==> src/rtl/katapayadi_pkg.sv <==
// Shared Katapayadi definitions: decoder FSM states, decimal weights and the
// consonant glyph tables used by both the encoder and the decoder.
package katapayadi_pkg;

  typedef enum logic [1:0] {
    ST_IDLE,
    ST_CONVERT,
    ST_EMIT,
    ST_FINISH
  } kp_state_t;

  localparam logic [7:0] GLYPH_INVALID = 8'h3F;
  localparam logic [3:0] DIGIT_NONE    = 4'hF;

  // Index 0 is the rightmost entry; digit 9 has no consonant and maps to '?'.
  localparam logic [9:0][7:0] GLYPH_PRI = {
    8'h3F, 8'h6A, 8'h73, 8'h63, 8'h6D, 8'h76, 8'h67, 8'h72, 8'h6B, 8'h6E
  };
  localparam logic [9:0][7:0] GLYPH_ALT = {
    8'h3F, 8'h68, 8'h73, 8'h63, 8'h6D, 8'h76, 8'h64, 8'h72, 8'h74, 8'h6E
  };

  function automatic logic [63:0] pow10(input logic [4:0] k);
    logic [63:0] r;
    r = 64'd1;
    for (int i = 0; i < 19; i++) begin
      if (5'(i) < k) r = r * 64'd10;
    end
    return r;
  endfunction

endpackage

==> src/rtl/katapayadi_glyph.sv <==
// Combinational decimal digit to Katapayadi consonant lookup with a flag for
// digit 9, which has no consonant of its own.
module katapayadi_glyph
  import katapayadi_pkg::*;
(
  input  logic [3:0] digit,
  input  logic       alt,
  output logic [7:0] glyph,
  output logic       is_nine
);

  always_comb begin
    glyph   = GLYPH_INVALID;
    is_nine = (digit == 4'd9);
    if (digit != DIGIT_NONE && digit <= 4'd9) begin
      glyph = alt ? GLYPH_ALT[digit] : GLYPH_PRI[digit];
    end
  end

endmodule

==> src/rtl/katapayadi_decode.sv <==
// Binary number to Katapayadi consonant stream, most-significant digit first,
// found by repeated subtraction of powers of ten, one compare per cycle.
module katapayadi_decode
  import katapayadi_pkg::*;
#(
  parameter int DATA_WIDTH = 32,
  parameter int MAX_DIGITS = 10
) (
  input  logic                  clk,
  input  logic                  rst,
  input  logic                  in_valid,
  output logic                  in_ready,
  input  logic [DATA_WIDTH-1:0] in_number,
  input  logic                  in_alt,
  output logic                  out_valid,
  input  logic                  out_ready,
  output logic [7:0]            out_char,
  output logic [3:0]            out_digit,
  output logic                  out_last,
  output logic                  busy,
  output logic                  done,
  output logic [3:0]            digit_count,
  output logic                  err_nine
);

  localparam int         RW    = DATA_WIDTH + 4;
  localparam logic [3:0] K_TOP = 4'(MAX_DIGITS - 1);

  kp_state_t       state_q, state_d;
  logic [RW-1:0]   rem_q;
  logic [3:0]      k_q, cnt_q, dcount_q;
  logic            started_q, alt_q, nine_seen_q, err_nine_q;
  logic [63:0]     pow_full;
  logic [RW-1:0]   pow_k;
  logic            ge, skip, accept, out_hs;
  logic [7:0]      glyph;
  logic            is_nine;

  assign pow_full = pow10({1'b0, k_q});
  assign pow_k    = pow_full[RW-1:0];
  assign ge       = (rem_q >= pow_k);
  // A zero digit before any digit has been emitted is a leading zero, except the units digit.
  assign skip     = !ge && (cnt_q == 4'd0) && !started_q && (k_q != 4'd0);
  assign accept   = in_valid && in_ready;
  assign out_hs   = out_valid && out_ready;

  katapayadi_glyph u_glyph (
    .digit   (cnt_q),
    .alt     (alt_q),
    .glyph   (glyph),
    .is_nine (is_nine)
  );

  always_ff @(posedge clk or posedge rst) begin
    if (rst) state_q <= ST_IDLE;
    else     state_q <= state_d;
  end

  always_comb begin
    state_d = state_q;
    case (state_q)
      ST_IDLE:    if (accept) state_d = ST_CONVERT;
      ST_CONVERT: if (!ge && !skip) state_d = ST_EMIT;
      ST_EMIT:    if (out_hs) state_d = (k_q == 4'd0) ? ST_FINISH : ST_CONVERT;
      ST_FINISH:  state_d = ST_IDLE;
      default:    state_d = ST_IDLE;
    endcase
  end

  // Control path: digit position, running digit, and per-number status
  always_ff @(posedge clk or posedge rst) begin
    if (rst) begin
      k_q         <= 4'd0;
      cnt_q       <= 4'd0;
      started_q   <= 1'b0;
      alt_q       <= 1'b0;
      dcount_q    <= 4'd0;
      nine_seen_q <= 1'b0;
      err_nine_q  <= 1'b0;
    end else begin
      case (state_q)
        ST_IDLE: if (accept) begin
          alt_q       <= in_alt;
          k_q         <= K_TOP;
          cnt_q       <= 4'd0;
          started_q   <= 1'b0;
          dcount_q    <= 4'd0;
          nine_seen_q <= 1'b0;
          err_nine_q  <= 1'b0;
        end
        ST_CONVERT: begin
          if (ge)        cnt_q <= cnt_q + 4'd1;
          else if (skip) k_q   <= k_q - 4'd1;
        end
        ST_EMIT: if (out_hs) begin
          started_q   <= 1'b1;
          dcount_q    <= dcount_q + 4'd1;
          nine_seen_q <= nine_seen_q | is_nine;
          if (k_q == 4'd0) begin
            err_nine_q <= nine_seen_q | is_nine;
          end else begin
            k_q   <= k_q - 4'd1;
            cnt_q <= 4'd0;
          end
        end
        default: ;
      endcase
    end
  end

  // Datapath: remainder only matters between accept and finish, so it carries no reset
  always_ff @(posedge clk) begin
    if (accept)                          rem_q <= {4'b0, in_number};
    else if (state_q == ST_CONVERT && ge) rem_q <= rem_q - pow_k;
  end

  always_comb begin
    in_ready    = (state_q == ST_IDLE);
    out_valid   = (state_q == ST_EMIT);
    out_char    = out_valid ? glyph : 8'h00;
    out_digit   = out_valid ? cnt_q : 4'd0;
    out_last    = out_valid && (k_q == 4'd0);
    busy        = (state_q == ST_CONVERT) || (state_q == ST_EMIT);
    done        = (state_q == ST_FINISH);
    digit_count = dcount_q;
    err_nine    = err_nine_q;
  end

endmodule

==> config.mk <==
export PLATFORM = asap7
export DESIGN_NAME = katapayadi_decode
export DESIGN_NICKNAME = d
export VERILOG_FILES = /design/src/rtl/katapayadi_pkg.sv /design/src/rtl/katapayadi_glyph.sv /design/src/rtl/katapayadi_decode.sv
export SDC_FILE = /design/constraint.sdc
export NUM_CORES = 1
export LEC_CHECK = 0
export BUFFER_PORTS_ARGS = -buffer_cell BUFx2_ASAP7_75t_R
export CAP_MARGIN = 0
export CORE_ASPECT_RATIO = 0.5
export CORE_MARGIN = 1.5
export CORE_UTILIZATION = 25
export CORNER = WC
export CTS_BUF_LIST = BUFx8_ASAP7_75t_R
export CTS_CLUSTER_SIZE = 20
export DETAILED_ROUTE_END_ITERATION = 10
export PLACE_DENSITY = 0.44
export SYNTH_ARGS = -nofsm -noshare
export SYNTH_HDL_FRONTEND = slang
export SYNTH_SLANG_ARGS = --single-unit
==> constraint.sdc <==
# times in ps, capacitances in fF
create_clock -name clk -period 995 [get_ports clk]
set_input_delay 199 -clock clk [delete_from_list [all_inputs] [get_ports clk]]
set_output_delay 199 -clock clk [all_outputs]
set_load 1 [all_outputs]
Word-level counts from Yosys, hierarchy flattened. Memories as Yosys holds them, arrays and structs flattened. Cells that the tools add are included.

Output and inout bits: 22. Memories kept: 2. ROM bits: 256. Flip-flop bits (word level): 54. Logic and storage cells: 137.

Memories: (name not given) (words 16, bits a word 8, rd ports 1, clocked after Yosys merged registers in 0, write ports 0, line katapayadi_glyph.sv:16) `glyph = alt ? GLYPH_ALT[digit] : GLYPH_PRI[digit];`; (name not given) (words 16, bits a word 8, rd ports 1, clocked after Yosys merged registers in 0, write ports 0, line katapayadi_glyph.sv:16).

Bitwise logic cells: 1. Reductions and logical operators: 26. $add $sub $neg: 4. Multiply operators: 14. Mux-type cells: 49. Magnitude comparators: 18. Eq/ne operators: 13.

Operators by type and width (number): 64-bit by 3-bit multiplier with 63-bit output, second input constant (13); 64-bit two-way mux (13); 64-bit by 3-bit multiplier with 35-bit output, second input constant (1); 32-bit two-way mux (2); 4-bit two-way mux (12); 8-bit two-way mux (5); 36-bit >= comparator (1); 36-bit two-way mux (1); 36-bit subtractor (1); 4-bit < comparator, first input constant (7); 4-bit one-hot mux with 3 select lines (2); 3-bit by 4-bit < comparator with 1-bit output, first input constant (4); 2-bit != test, second input constant (5); 1-bit logical AND (9); 4-bit by 1-bit adder with 4-bit output, second input constant (2); 4-bit zero test (2); 1-bit by 4-bit < comparator with 1-bit output, first input constant (2); 2-bit by 4-bit < comparator with 1-bit output, first input constant (2); 2-bit two-way mux (4); 2-bit one-hot mux with 4 select lines (1); 4-bit one-hot mux with 2 select lines (1); 2-bit by 1-bit != test with 1-bit output, second input constant (3); 1-bit one-hot mux with 2 select lines (3); 3-bit AND reduction (2); other kinds (19) (27).

Logic depth before layout (Yosys ltp). Gate-level depths: netlist (run 1).

Depth in word-level cells: 39. Gate-level depth with buffers: 20.

Modules after synthesis. From an unflattened synthesis (run 1), not the netlist that was laid out.

Cell total of the unflattened synthesis: 1004. Area total of the unflattened synthesis: 115.707 um2.

Modules (own cells, without submodules): katapayadi_decode (instances 1, cells each 968, area an instance 112.426 um2); katapayadi_glyph (instances 1, cells each 36, area an instance 3.280 um2).

Least setup slack after synthesis (run 1). OpenSTA, ideal clock, no wires.

Path type: register to register. Start point: register k_q[3]. End point: register cnt_q[0]. Cell stages (with the launch flop): 21. Clock period less this slack: 998.4 ps. Setup time: 34.2 ps. Path slack: -3.4 ps. Data arrival time: 964.2 ps. Cells stage by stage: DFFASRHQNx1 -> BUFx2 -> BUFx2 -> BUFx2 -> BUFx2 -> AND3x1 -> FAx1 -> INVx1 -> OR5x1 -> OAI21x1 -> OA22x2 -> NAND2x1 -> OR4x1 -> OA221x2 -> OA211x2 -> OR2x2 -> BUFx6f -> BUFx6f -> BUFx4f -> NAND2x1 -> OA21x2.

Word-level cells in the longest chain between the ends: 33. Elaborated cells on any way between the ends: 49.

Ends and longest elaborated chain: from (decl) (line katapayadi_decode.sv:31) `logic [3:0] k_q, cnt_q, dcount_q;`; from (signal assigned) (line katapayadi_decode.sv:93) `else if (skip) k_q <= k_q - 4'd1;`; from (signal assigned) (line katapayadi_decode.sv:102) `k_q <= k_q - 4'd1;`; 1-bit by 4-bit < comparator with 1-bit output (line katapayadi_pkg.sv:27) `if (5'(i) < k) r = r * 64'd10;`; 4-bit two-way mux (line katapayadi_pkg.sv:27); 64-bit by 3-bit multiplier with 63-bit output (line katapayadi_pkg.sv:27); 64-bit two-way mux (line katapayadi_pkg.sv:27); 64-bit by 3-bit multiplier with 63-bit output (line katapayadi_pkg.sv:27); 64-bit two-way mux (line katapayadi_pkg.sv:27); 64-bit by 3-bit multiplier with 63-bit output (line katapayadi_pkg.sv:27); 64-bit two-way mux (line katapayadi_pkg.sv:27); [17 not listed]; 64-bit two-way mux (line katapayadi_pkg.sv:27); 64-bit by 3-bit multiplier with 63-bit output (line katapayadi_pkg.sv:27); 64-bit two-way mux (line katapayadi_pkg.sv:27); 64-bit by 3-bit multiplier with 35-bit output (line katapayadi_pkg.sv:27); 36-bit two-way mux (line katapayadi_pkg.sv:27); 36-bit >= comparator (line katapayadi_decode.sv:41) `assign ge = (rem_q >= pow_k);`; 2-bit != test (no line); 5-bit AND reduction (no line) *; to (signal assigned) (line katapayadi_decode.sv:92) `if (ge) cnt_q <= cnt_q + 4'd1;`; to (decl) (line katapayadi_decode.sv:31).

Every way passes the cells marked *; elsewhere a longest branch is shown, timed or not. A chain may end at the register's enable or synchronous reset.

Worst setup path after layout (run 1).
Start point: register k_q[0]. End point: register rem_q[13].

Word-level cells in the longest chain between the ends: 33. Elaborated cells on any way between the ends: 50.

Ends and longest elaborated chain: 1-bit by 4-bit < comparator with 1-bit output (line katapayadi_pkg.sv:27); 4-bit two-way mux (line katapayadi_pkg.sv:27); 64-bit by 3-bit multiplier with 63-bit output (line katapayadi_pkg.sv:27); 64-bit two-way mux (line katapayadi_pkg.sv:27); 64-bit by 3-bit multiplier with 63-bit output (line katapayadi_pkg.sv:27); 64-bit two-way mux (line katapayadi_pkg.sv:27); 64-bit by 3-bit multiplier with 63-bit output (line katapayadi_pkg.sv:27); 64-bit two-way mux (line katapayadi_pkg.sv:27); [17 not listed]; 64-bit two-way mux (line katapayadi_pkg.sv:27); 64-bit by 3-bit multiplier with 63-bit output (line katapayadi_pkg.sv:27); 64-bit two-way mux (line katapayadi_pkg.sv:27); 64-bit by 3-bit multiplier with 35-bit output (line katapayadi_pkg.sv:27); 36-bit two-way mux * (line katapayadi_pkg.sv:27); 36-bit >= comparator (line katapayadi_decode.sv:41); 1-bit logical AND (line katapayadi_decode.sv:114) `else if (state_q == ST_CONVERT && ge) rem_q <= rem_q - pow_k;`; 2-bit nonzero test (no line); to (signal assigned) (line katapayadi_decode.sv:113) `if (accept) rem_q <= {4'b0, in_number};`; to (signal assigned) (line katapayadi_decode.sv:114); to (decl) (line katapayadi_decode.sv:30) `logic [RW-1:0] rem_q;`.

Every way passes the cells marked *; elsewhere a longest branch is shown, timed or not. The select of a mux whose other input is x is not followed.

==> results of run 1 <==
[through the flow]
stage / instances / setup slack [ps]
after floorplan: 1047 / 7.34
after global placement: 1184 / 84.2
after detailed placement: 1184 / 70.4
after CTS: 1192 / 66.1
after global routing: 1192 / 28.8
final: 1192 / 46.0
[area by class of cell]
type / instances / area, um^2
multi-input cells: 810 / 87.9
fillers: 2114 / 331
clock inverters: 3 / 0.350
clock buffers: 5 / 0.875
well taps: 138 / 4.02
inverters: 71 / 3.18
repair buffers: 92 / 7.20
tie cells: 19 / 0.831
flip-flops and latches: 54 / 17.3
[state kept, by name (all words and copies together) (netlist names)]
signal and flops:
rem_q 36, cnt_q 4, digit_count 4, k_q 4, state_q 2, alt_q 1
err_nine 1, nine_seen_q 1, started_q 1
[layout by cell type, fill, tap and decap left out, types with 12 or more instances in the layout]
master / n
OR2x2: 19
AO32x1: 28
AND4x1: 17
AOI21x1: 20
OR4x1: 17
BUFx2: 80
OA21x2: 55
MAJx2: 15
NAND2x1: 66
AND2x2: 58
OAI21x1: 35
AO22x1: 12
AO21x1: 139
DFFASRHQNx1: 18
DFFHQNx1: 36
OR3x1: 48
TIEHIx1: 18
INVx1: 67
XNOR2x2: 51
NOR2x1: 40
OA211x2: 39
AND3x1: 53
AO221x1: 17
[worst paths after layout]
path,from,cells past startpoint,slack (ps),end
max in group asynchronous,rst,2,755,digit_count[3]
worst min register to register,started_q,1,86,started_q
worst max register to register,k_q[0],15,46,rem_q[13]
worst min-delay path,started_q,1,86,started_q
min in group asynchronous,rst,2,190,k_q[0]
worst max-delay path,k_q[0],15,46,rem_q[13]
[kinds of logic (layout without fill, tap and decap cells)]
group	Yosys count	count (layout)	share of synthesized area [%]
other	2	19	0.0754
adder cells (fa/ha/maj)	16	16	1.87
AO/OA/AOI/OAI	393	393	38.3
flip-flops	54	54	14.9
AND/OR/NAND/NOR	340	340	27.1
XOR/XNOR	61	61	8.44
buffers and inverters	164	171	9.27
[critical path, delay by kind of cell, from the launching register on]
kind                   cells  cell delay (ps)
AOI/OAI and AO/OA          8              334
and+or+nand+nor            4              225
buffers and inverters      3              188
DFF                        1              123
[where the power goes]
part	switching, uW	total (uW)	internal, uW
clock	21.2	36.6	15.3
combinational	394	780	385
sequential	50.9	141	90.3
total	466	958	490
[routing by layer]
| metal | up-vias | GRT usage, % | part of all wire [%] |
|---|---|---|---|
| M1 | 3776 | - | - |
| M2 | 5946 | 17.7 | 42 |
| M3 | 662 | 14.3 | 47 |
| M4 | 101 | 1.28 | 7.4 |
| M5 | 2 | 1.44 | 2.8 |
| M6 | 2 | 0 | 0 |
| M7 | - | 0.179 | 0.27 |
==> impl_results.md, run 1 <==
- Die Span Y: 18.2 um
- Nets: 1091
- Bufs on Longest Clock Path: 2
- Hold Crit Class: register to register
- Crit Path Class: register to register
- Clock-pin slew on the worst setup and hold paths: 35 ps
- Clock skew: 6.85 ps
- Synth warnings: 1
- Crit path largest cell delay: 123 ps
- Pwr dens: 7870 nW/um^2
- Iteration-0 DRC Markers: 286
- Worst-Margin Slew: 268 ps
- Outcome: complete, no violations
- Max-slew headroom: 16.3%
- Hpwl dp: 2790 um
- Yosys top cell area share: 10.5%
- # resized after CTS: 0
- Unrepaired setup endpoints after global routing: false
- M2 WL: 1570 um
- Seq cells post-synth: 54
- Worst-Skew Late Latency: 78 ps
- Max cap viols: 0
- TritonCTS buffer count: 5
- Vias: 10.5k
- Pleak: 1.34 uW
- Post-CTS Setup Bufs: 0
- Final Util: 26.9%
- Root buffer selected by CTS: BUFx8
- Die area: 610 um^2
- Share of layout cells above drive strength 1: 36.0%
- Largest net degree at the start of global routing: 68
- Critical Path AT: 1005 ps
- Vias in the first global route: 8867
- Post-synth top cells: AO21x1 (139), BUFx2 (78), INVx1 (70), NAND2x1 (66), AND2x2 (58)
- Worst EP required: 1051 ps
- Netlist cell types: 51
- Top_reg_cell synth: DFFHQNx1
- Worst Path Max Fanout: 67
- Final Cycle Share: 95.4%
- WL/cell: 3.12 um
- Area contributors post-synth: AO21x1 (10%), DFFHQNx1 (9.0%), XNOR2x2 (7.0%)
- ANT cells: 0
- Post-Route WL: 3720 um
- Cell type with the largest total area after synthesis: AO21x1
- Syn Std Cell Area: 116 um^2
- Critical Path, Cell by Cell: BUFx6f, NOR2x1, BUFx2, AO22x1, AO21x1, AOI21x1, AO21x1, OR4x1, OA221x2, OA211x2, NOR2x1, BUFx6f, AND3x1, AO221x1, AO21x1
- DR pass1 iterations: 4
- Vias per inst: 8.80
- Fin. Hold Viols: 0
- GRT Residual Overflow: 0
- Setup TNS: 0 ps
- Leading cell type by number of instances after synthesis: AO21x1
- Layout area overhead: 4.84%
- Critical Path End Type: register
- WHS: 85.7 ps
- Die Width: 33.5 um
- M4 wire len: 275 um
- Routed M3 length: 1770 um
- Clock Sinks: 54
- FMAX: 1.05 GHz
- GP Congestion: 0.591
- Most frequent CP cell: AO21x1
- Antenna Violating Nets Remaining: 0
- Max rail drop VDD: 1.88 mV
- Avg Inst Size Synth: 0.113 um^2
- Port bufs: 57
- Async set-reset flop share out of synthesis: 33.3%
- # setup viols final: 0
- Total power: 958 uW
- Slew Limit Fails: 0
- # H-tree levels: 2
- CTS tree: done
- Post-synthesis instance total: 1030
- I/O pin count: 59
- Row count: 55
- CORE AREA: 452 um^2
- GRT Util Overall: 7.19%
- Worst setup SP type: register
- Starting Density: 25.7%
- Hold buffers post-CTS: 0
- Register area share after synthesis: 14.9%
- Post-route cell area: 122 um^2
- CP max-delay cell: DFFASRHQNx1
- Crit path time final: 949 ps
- # DRC: 0
- Global-route wire length before repair: 5450 um
- Placed Area: 120 um^2
Note: power is estimated with default switching activity, not from simulation.
==> run 2: changes to the inputs <==
--- a/config.mk
+++ b/config.mk
@@ -5,6 +5,7 @@
 export SDC_FILE = /design/constraint.sdc
 export NUM_CORES = 1
 export LEC_CHECK = 0
+export ABC_AREA = 1
 export BUFFER_PORTS_ARGS = -buffer_cell BUFx2_ASAP7_75t_R
 export CAP_MARGIN = 0
 export CORE_ASPECT_RATIO = 0.5
==> impl_results.md, run 2 <==
- FF-to-FF End: rem_q[8]
- Share of layout cells above drive strength 1: 21.2% (-15 points)
- ANT cells: 0 (unchanged)
- Final Util: 26.9% (-0.053 points)
- Clock-pin slew on the worst setup and hold paths: 33 ps (-2 ps)
- Cell type with the largest total area after synthesis: OAI21x1
- Worst setup SP type: register
- Hpwl dp: 2430 um (-13%)
- Max cap viols: 0 (unchanged)
- Adder-cell share of the synthesized area: 0.428% (-1.4 points)
- Max FFs per register: 36 (unchanged)
- TritonCTS buffer count: 5 (unchanged)
- Placed Instances: 1167 (-1.4%)
- Unrepaired setup endpoints after global routing: false
- Post-Route WL: 2920 um (-22%)
- Register area share after synthesis: 15.9% (+0.97 points)
- Post-synthesis instance total: 980 (-4.9%)
- Most frequent cells in the layout: INVx1 (161), OAI21x1 (132), NAND2x1 (128)
- Hold_sp: rem_q[6]
- Die Width: 32.5 um (-2.8%)
- WL/cell: 2.49 um (-20%)
- Worst Path Max Fanout: 20 (-70%)
- Reg2reg setup slack: 102 ps (+56 ps)
- Global-route wire length before repair: 4350 um (-20%)
- R2R Path Start: k_q[3]
- FMAX: 1.12 GHz (+6.2%)
- GP Congestion: 0.600 (+1.6%)
- Most common cell after layout, fill and taps aside: INVx1
- I/O pin count: 59 (unchanged)
- Outcome: complete, no violations
- Worst EP required: 1067 ps (+16 ps)
- Hold Path Stages: 1 (unchanged)
- Hold Path End: rem_q[6]
- Worst-Margin Slew: 262 ps (-6.02 ps)
- Yosys top cell area share: 14.1% (+3.7 points)
- Worst-Skew Late Latency: 76 ps (-2 ps)
- Critical Path End Type: register
- Post-synthesis compound-gate area fraction: 31.2% (-7.1 points)
- Area of the multi-input gates: 79.0 um^2 (-10%)
- Largest family of logic cells by synthesized area: simple AND/OR/NAND/NOR gates
- # resized after CTS: 0 (unchanged)
- Port bufs: 57 (unchanged)
- Starting Density: 25.4% (-0.31 points)
- Crit Path Class: register to register
- Slew Limit Fails: 0 (unchanged)
- # H-tree levels: 2 (unchanged)
- M3 Use GR: 12.0% (-2.3 points)
- Layout area overhead: 5.91%
- Setup TNS: 0 ps (unchanged)
- Top reg by flops: rem_q
- DR pass1 iterations: 4 (unchanged)
- M2 Use GR: 15.0% (-2.6 points)
- Leading cell type by number of instances after synthesis: INVx1
- Die area: 578 um^2 (-5.3%)
- Area occupied by registers: 17.3 um^2 (unchanged)
- Vias in the first global route: 7505 (-15%)
- GRT busiest layer: M2
- GRT Residual Overflow: 0 (unchanged)
- Post-synth top cells: INVx1 (161), OAI21x1 (132), NAND2x1 (128), AOI21x1 (109), NOR2x1 (84)
- Clock Sinks: 54 (unchanged)
- Max-slew headroom: 18.2% (+1.9 points)
- CTS tree: done
- Nets: 1076 (-1.4%)
- Async set-reset flop share out of synthesis: 33.3% (unchanged)
- Hold buffers post-CTS: 0 (unchanged)
- Netlist cell types: 44 (-14%)
- Crit path time final: 893 ps (-55.7 ps)
- Vias: 8442 (-20%)
- Seq cells post-synth: 54 (unchanged)
- Final Cycle Share: 89.8% (-5.6 points)
- Avg Inst Size Synth: 0.111 um^2 (-1.3%)
- Xor and xnor area share after synthesis: 5.89% (-2.6 points)
- Fillers: 2046 (-3.2%)
- Antenna Violating Nets Remaining: 0 (unchanged)
- Row count: 54 (-1.8%)
- Root buffer selected by CTS: BUFx8
- CORE AREA: 430 um^2 (-5.0%)
- Fin. Hold Viols: 0 (unchanged)
- # setup viols final: 0 (unchanged)
- M4 usage: 1.10% (-0.18 points)
- Final non-filler cell total: 1175 (-1.4%)
- Synth warnings: 1 (unchanged)
- Clock skew: 6.11 ps (-0.736 ps)
- R2R cell count: 15 (unchanged)
- Largest net degree at the start of global routing: 31 (-54%)
- # DRC: 0 (unchanged)
- Bufs on Longest Clock Path: 2 (unchanged)
- Vias per inst: 7.18 (-18%)
- Critical Path AT: 966 ps (-40 ps)
- Hold Crit Class: register to register
- Syn Std Cell Area: 109 um^2 (-6.1%)
- Die Span Y: 17.8 um (-2.6%)
- GRT Util Overall: 6.03% (-1.2 points)
- Iteration-0 DRC Markers: 82 (-71%)
- Post-CTS Setup Bufs: 0 (unchanged)
- Simple-gate share of the synthesized area: 35.0% (+7.8 points)
- Area contributors post-synth: OAI21x1 (14%), AOI21x1 (12%), NAND2x1 (10%)
- Top_reg_cell synth: DFFHQNx1
## run 2: cell count changes in the layout (fill, tap and decap cells not counted), moves of 62 or more
cell | before | now
NAND2x1 | 66 | 128
AOI21x1 | 20 | 109
OAI21x1 | 35 | 132
AO21x1 | 139 | 33
INVx1 | 67 | 161
## run 2: per-layer routing
| metal | vias to the layer above | routed length (um) |
|---|---|---|
| M7 | - | 0 |
| M6 | 0 | 5 |
| M5 | 3 | 71 |
| M4 | 75 | 163 |
| M3 | 380 | 1380 |
| M2 | 4752 | 1300 |
| M1 | 3232 | - |
## run 2: metrics by stage
| stage | cell area [um^2] | hold WS [ps] | setup WS (ps) |
|---|---|---|---|
| floorplan | 110 | 74.0 | 310 |
| global placement | 114 | 76.8 | 134 |
| detailed placement | 114 | 76.7 | 119 |
| CTS | 115 | 77.9 | 117 |
| global route | 115 | 81.1 | 73.4 |
| finish | 115 | 77.6 | 102 |
## run 2: logic make-up (layout without fill, tap and decap cells)
kind of cell | Yosys count | after routing
adder cells (fa/ha/maj) | 3 | 3
AND/OR/NAND/NOR | 374 | 374
other | 2 | 19
AO/OA/AOI/OAI | 300 | 300
XOR/XNOR | 40 | 40
buffers and inverters | 207 | 249
flip-flops | 54 | 54
## run 2: how the worst max path moves through the flow
stage | startpoint | endpoint | slack, ps
after floorplan | k_q[3] | rem_q[13] | 310
after global placement | k_q[3] | rem_q[8] | 134
after detailed placement | k_q[3] | rem_q[25] | 119
after CTS | k_q[3] | rem_q[10] | 117
after global routing | k_q[3] | rem_q[8] | 73
final | k_q[3] | rem_q[8] | 102
## run 2: critical path: stages (launching register included)
cell and delay [ps]:
DFFASRHQNx1 95, BUFx2 116, NOR2x2 80, INVx1 55
NOR2x1 45, INVx1 39, NAND3x1 23, AOI21x1 47
AOI21x1 43, OAI21x1 40, AOI21x1 37, NAND2x1 31
OAI21x1 26, NAND2x2 107, BUFx2 73, OAI21x1 17
## run 2: cell type report
cell class	instances	share of cell area [%]
Clock inverter	3	0.455
Multi-Input combinational cell	717	68.4
Sequential cell	54	15.0
Tap cell	136	3.44
Inverter	173	6.79
Timing Repair Buffer	68	4.40
Clock buffer	5	0.758
Tie cell	19	0.720
Power of run 2 is not shown: default switching activity piles up to over one toggle a cycle in this logic, so the estimate is an artifact.
==> run 3: changes to the inputs <==
--- a/config.mk
+++ b/config.mk
@@ -18,4 +18,6 @@
 export PLACE_DENSITY = 0.44
 export SYNTH_ARGS = -nofsm -noshare
 export SYNTH_HDL_FRONTEND = slang
+export SYNTH_HIERARCHICAL = 1
+export SYNTH_MINIMUM_KEEP_SIZE = 0
 export SYNTH_SLANG_ARGS = --single-unit
==> impl_results.md, run 3 <==
- Outcome: complete, no violations
- CORE AREA: 445 um^2 (+3.5%)
- Starting Density: 25.3% (-0.062 points)
- Global-route wire length before repair: 4590 um (+5.4%)
- Register area share after synthesis: 15.4% (-0.50 points)
- Max FFs per register: 36 (unchanged)
- # setup viols final: 0 (unchanged)
- Vias per inst: 7.01 (-2.4%)
- Max rail drop VDD: 0.657 mV
- # resized after CTS: 0 (unchanged)
- Share of layout cells above drive strength 1: 20.6% (-0.61 points)
- Clock skew: 4.82 ps (-1.29 ps)
- Final Cycle Share: 94.2% (+4.4 points)
- Clock share of power: 38.6%
- Antenna Violating Nets Remaining: 0 (unchanged)
- Hpwl dp: 2550 um (+4.6%)
- Syn Std Cell Area: 113 um^2 (+3.3%)
- Crit path time final: 937 ps (+43.5 ps)
- Post-CTS Setup Bufs: 0 (unchanged)
- Final Util: 27.1% (+0.20 points)
- Worst-Margin Slew: 259 ps (-3.15 ps)
- Top reg by flops: rem_q
- FMAX: 1.07 GHz (-4.6%)
- Root buffer selected by CTS: BUFx8
- Largest net degree at the start of global routing: 28 (-9.7%)
- I/O pin count: 59 (unchanged)
- Die Width: 33.0 um (+1.5%)
- Leading cell type by number of instances after synthesis: INVx1
- Nets: 1133 (+5.3%)
- Hold Crit Class: register to register
- Row count: 55 (+1.9%)
- Avg Inst Size Synth: 0.109 um^2 (-1.7%)
- P_sw: 31.2 uW
- FF-to-FF End: rem_q[14]
- Synth warnings: 33 (+32)
- Area occupied by registers: 17.3 um^2 (unchanged)
- Worst Path Max Fanout: 24 (+20%)
- Post-synthesis instance total: 1030 (+5.1%)
- WL/cell: 2.46 um (-1.2%)
- Netlist cell types: 36 (-18%)
- Pwr dens: 814 nW/um^2
- Critical Path AT: 992 ps (+27 ps)
- Async set-reset flop share out of synthesis: 33.3% (unchanged)
- Slew Limit Fails: 0 (unchanged)
- Critical Path End Type: register
- CP startpoint: k_q[1]
- Max-slew headroom: 19.1% (+0.99 points)
- Pleak: 1.71 uW
- TritonCTS buffer count: 5 (unchanged)
- R2R cell count: 17 (+2)
- WHS: 87.0 ps (+9.37 ps)
- Iteration-0 DRC Markers: 140 (+71%)
- Seq cells post-synth: 54 (unchanged)
- Most common cell after layout, fill and taps aside: INVx1
- Int Power: 65.1 uW
- Unrepaired setup endpoints after global routing: false
- Port bufs: 57 (unchanged)
- Crit Path Class: register to register
- Setup TNS: 0 ps (unchanged)
- GP Congestion: 0.595 (-0.83%)
- Post-Route WL: 3030 um (+3.6%)
- Area contributors post-synth: OAI21x1 (14%), NAND2x1 (12%), AOI21x1 (11%)
- Layout area overhead: 6.96%
- Worst EP required: 1050 ps (-17 ps)
- ANT cells: 0 (unchanged)
- CP endpoint: rem_q[14]
- Combinational fraction of design power: 15.7%
- Hold buffers post-CTS: 0 (unchanged)
- R2R Path Start: k_q[1]
- Vias: 8639 (+2.3%)
- Max cap viols: 0 (unchanged)
- Reg2reg setup slack: 58 ps (-43 ps)
- GRT Residual Overflow: 0 (unchanged)
- # H-tree levels: 2 (unchanged)
- Cell type with the largest total area after synthesis: OAI21x1
- Worst setup SP type: register
- Bufs on Longest Clock Path: 2 (unchanged)
- Vias in the first global route: 8113 (+8.1%)
- Most frequent cells in the layout: INVx1 (165), NAND2x1 (156), OAI21x1 (136)
- Fillers: 2103 (+2.8%)
- Yosys top cell area share: 14.1% (-0.034 points)
- Worst-Skew Late Latency: 77 ps (about the same)
- Fin. Hold Viols: 0 (unchanged)
- Clock-pin slew on the worst setup and hold paths: 36 ps (+2 ps)
- Top_reg_cell synth: DFFHQNx1
- Clock Sinks: 54 (unchanged)
- Switching portion of total power: 31.8%
- Die Span Y: 18.0 um (+1.4%)
- CTS tree: done
- Flop pwr share: 45.7%
- GRT Util Overall: 6.17% (+0.14 points)
- Post-synth top cells: INVx1 (165), NAND2x1 (156), OAI21x1 (136), NOR2x1 (105), AOI21x1 (103)
- Die area: 594 um^2 (+2.8%)
- DR pass1 iterations: 4 (unchanged)
- Area of the multi-input gates: 83.2 um^2 (+5.3%)
- # DRC: 0 (unchanged)
==> run 3: changes by cell type after synthesis, sizes merged, moves of 6 or more <==
cell   before  now
NAND2     146  182
AND3       45   35
NOR2       98  112
OA21       17   26
AO21       33   26
AOI22       0   12
AOI21     109  103
==> run 3: power by group through the flow <==
stage	logic, uW	registers (uW)	clock network, uW
after floorplan	13.4	46.2	0
final	15.4	44.8	37.8
after detailed placement	15.4	46.3	0
after global placement	15.3	46.3	0
after global routing	16.2	44.7	40.5
after CTS	15.4	44.8	38.7
==> run 3: layout make-up <==
class / count / share of cell area (%)
well taps: 138 / 3.34
flip-flops and latches: 54 / 14.4
tie cells: 20 / 0.727
clock buffers: 5 / 0.727
clock inverters: 3 / 0.618
inverters: 174 / 6.47
multi-input cells: 763 / 69.1
repair buffers: 75 / 4.66
==> run 3: kinds of logic (layout without fill, tap and decap cells) <==
| group | after synthesis | in the layout | synth area share [%] |
|---|---|---|---|
| xor gates and xnor gates | 39 | 39 | 5.56 |
| AOI/OAI and AO/OA | 306 | 306 | 31.1 |
| and+or+nand+nor | 411 | 411 | 36.2 |
| DFF | 54 | 54 | 15.4 |
| adders and majority gates | 7 | 7 | 1.01 |
| other | 3 | 20 | 0.117 |
| buffers and inverters | 210 | 257 | 10.6 |
==> run 3: stage by stage <==
step,setup WS (ps),total power [uW],area (um^2),cells
2_1_floorplan,204,59.6,113,1047
3_3_place_gp,77.7,61.6,119,1224
3_5_place_dp,67.1,61.7,119,1224
4_1_cts,63.3,98.9,120,1232
5_1_grt,14.7,102,120,1232
6_report,58.2,98.0,120,1232
==> run 3: routing by layer <==
metal,GRT usage [%],wire length (um),share of wire (%),vias to the layer above
M1,-,-,-,3395
M2,15.2,1360,45,4891
M3,12.5,1460,48,292
M4,1.05,138,4.6,61
M5,0.973,67,2.2,0
M6,0,0,0,0
M7,0,0,0,-
==> run 3: how the worst min path moves through the flow <==
stage	start	endpoint	slack (ps)	cells past startpoint
global placement	started_q	started_q	87	1
detailed placement	started_q	started_q	88	1
global route	started_q	started_q	91	1
CTS	started_q	started_q	88	1
finish	started_q	started_q	87	1
floorplan	started_q	started_q	78	1
==> run 3: critical path: stages, from the launching register on <==
cell and delay [ps]:
DFFASRHQNx1 134, BUFx2 101, INVx1 85, NAND2x1 66, OAI21x1 48, NOR2x1 37, OAI21x1 43, NOR2x1 38
NAND2x2 28, INVx3 18, NAND2x1 19, OAI21x1 38, INVx1 26, OAI21x1 26, AOI21x1 28, BUFx3 87
NAND2x1 42, NAND2x2 26
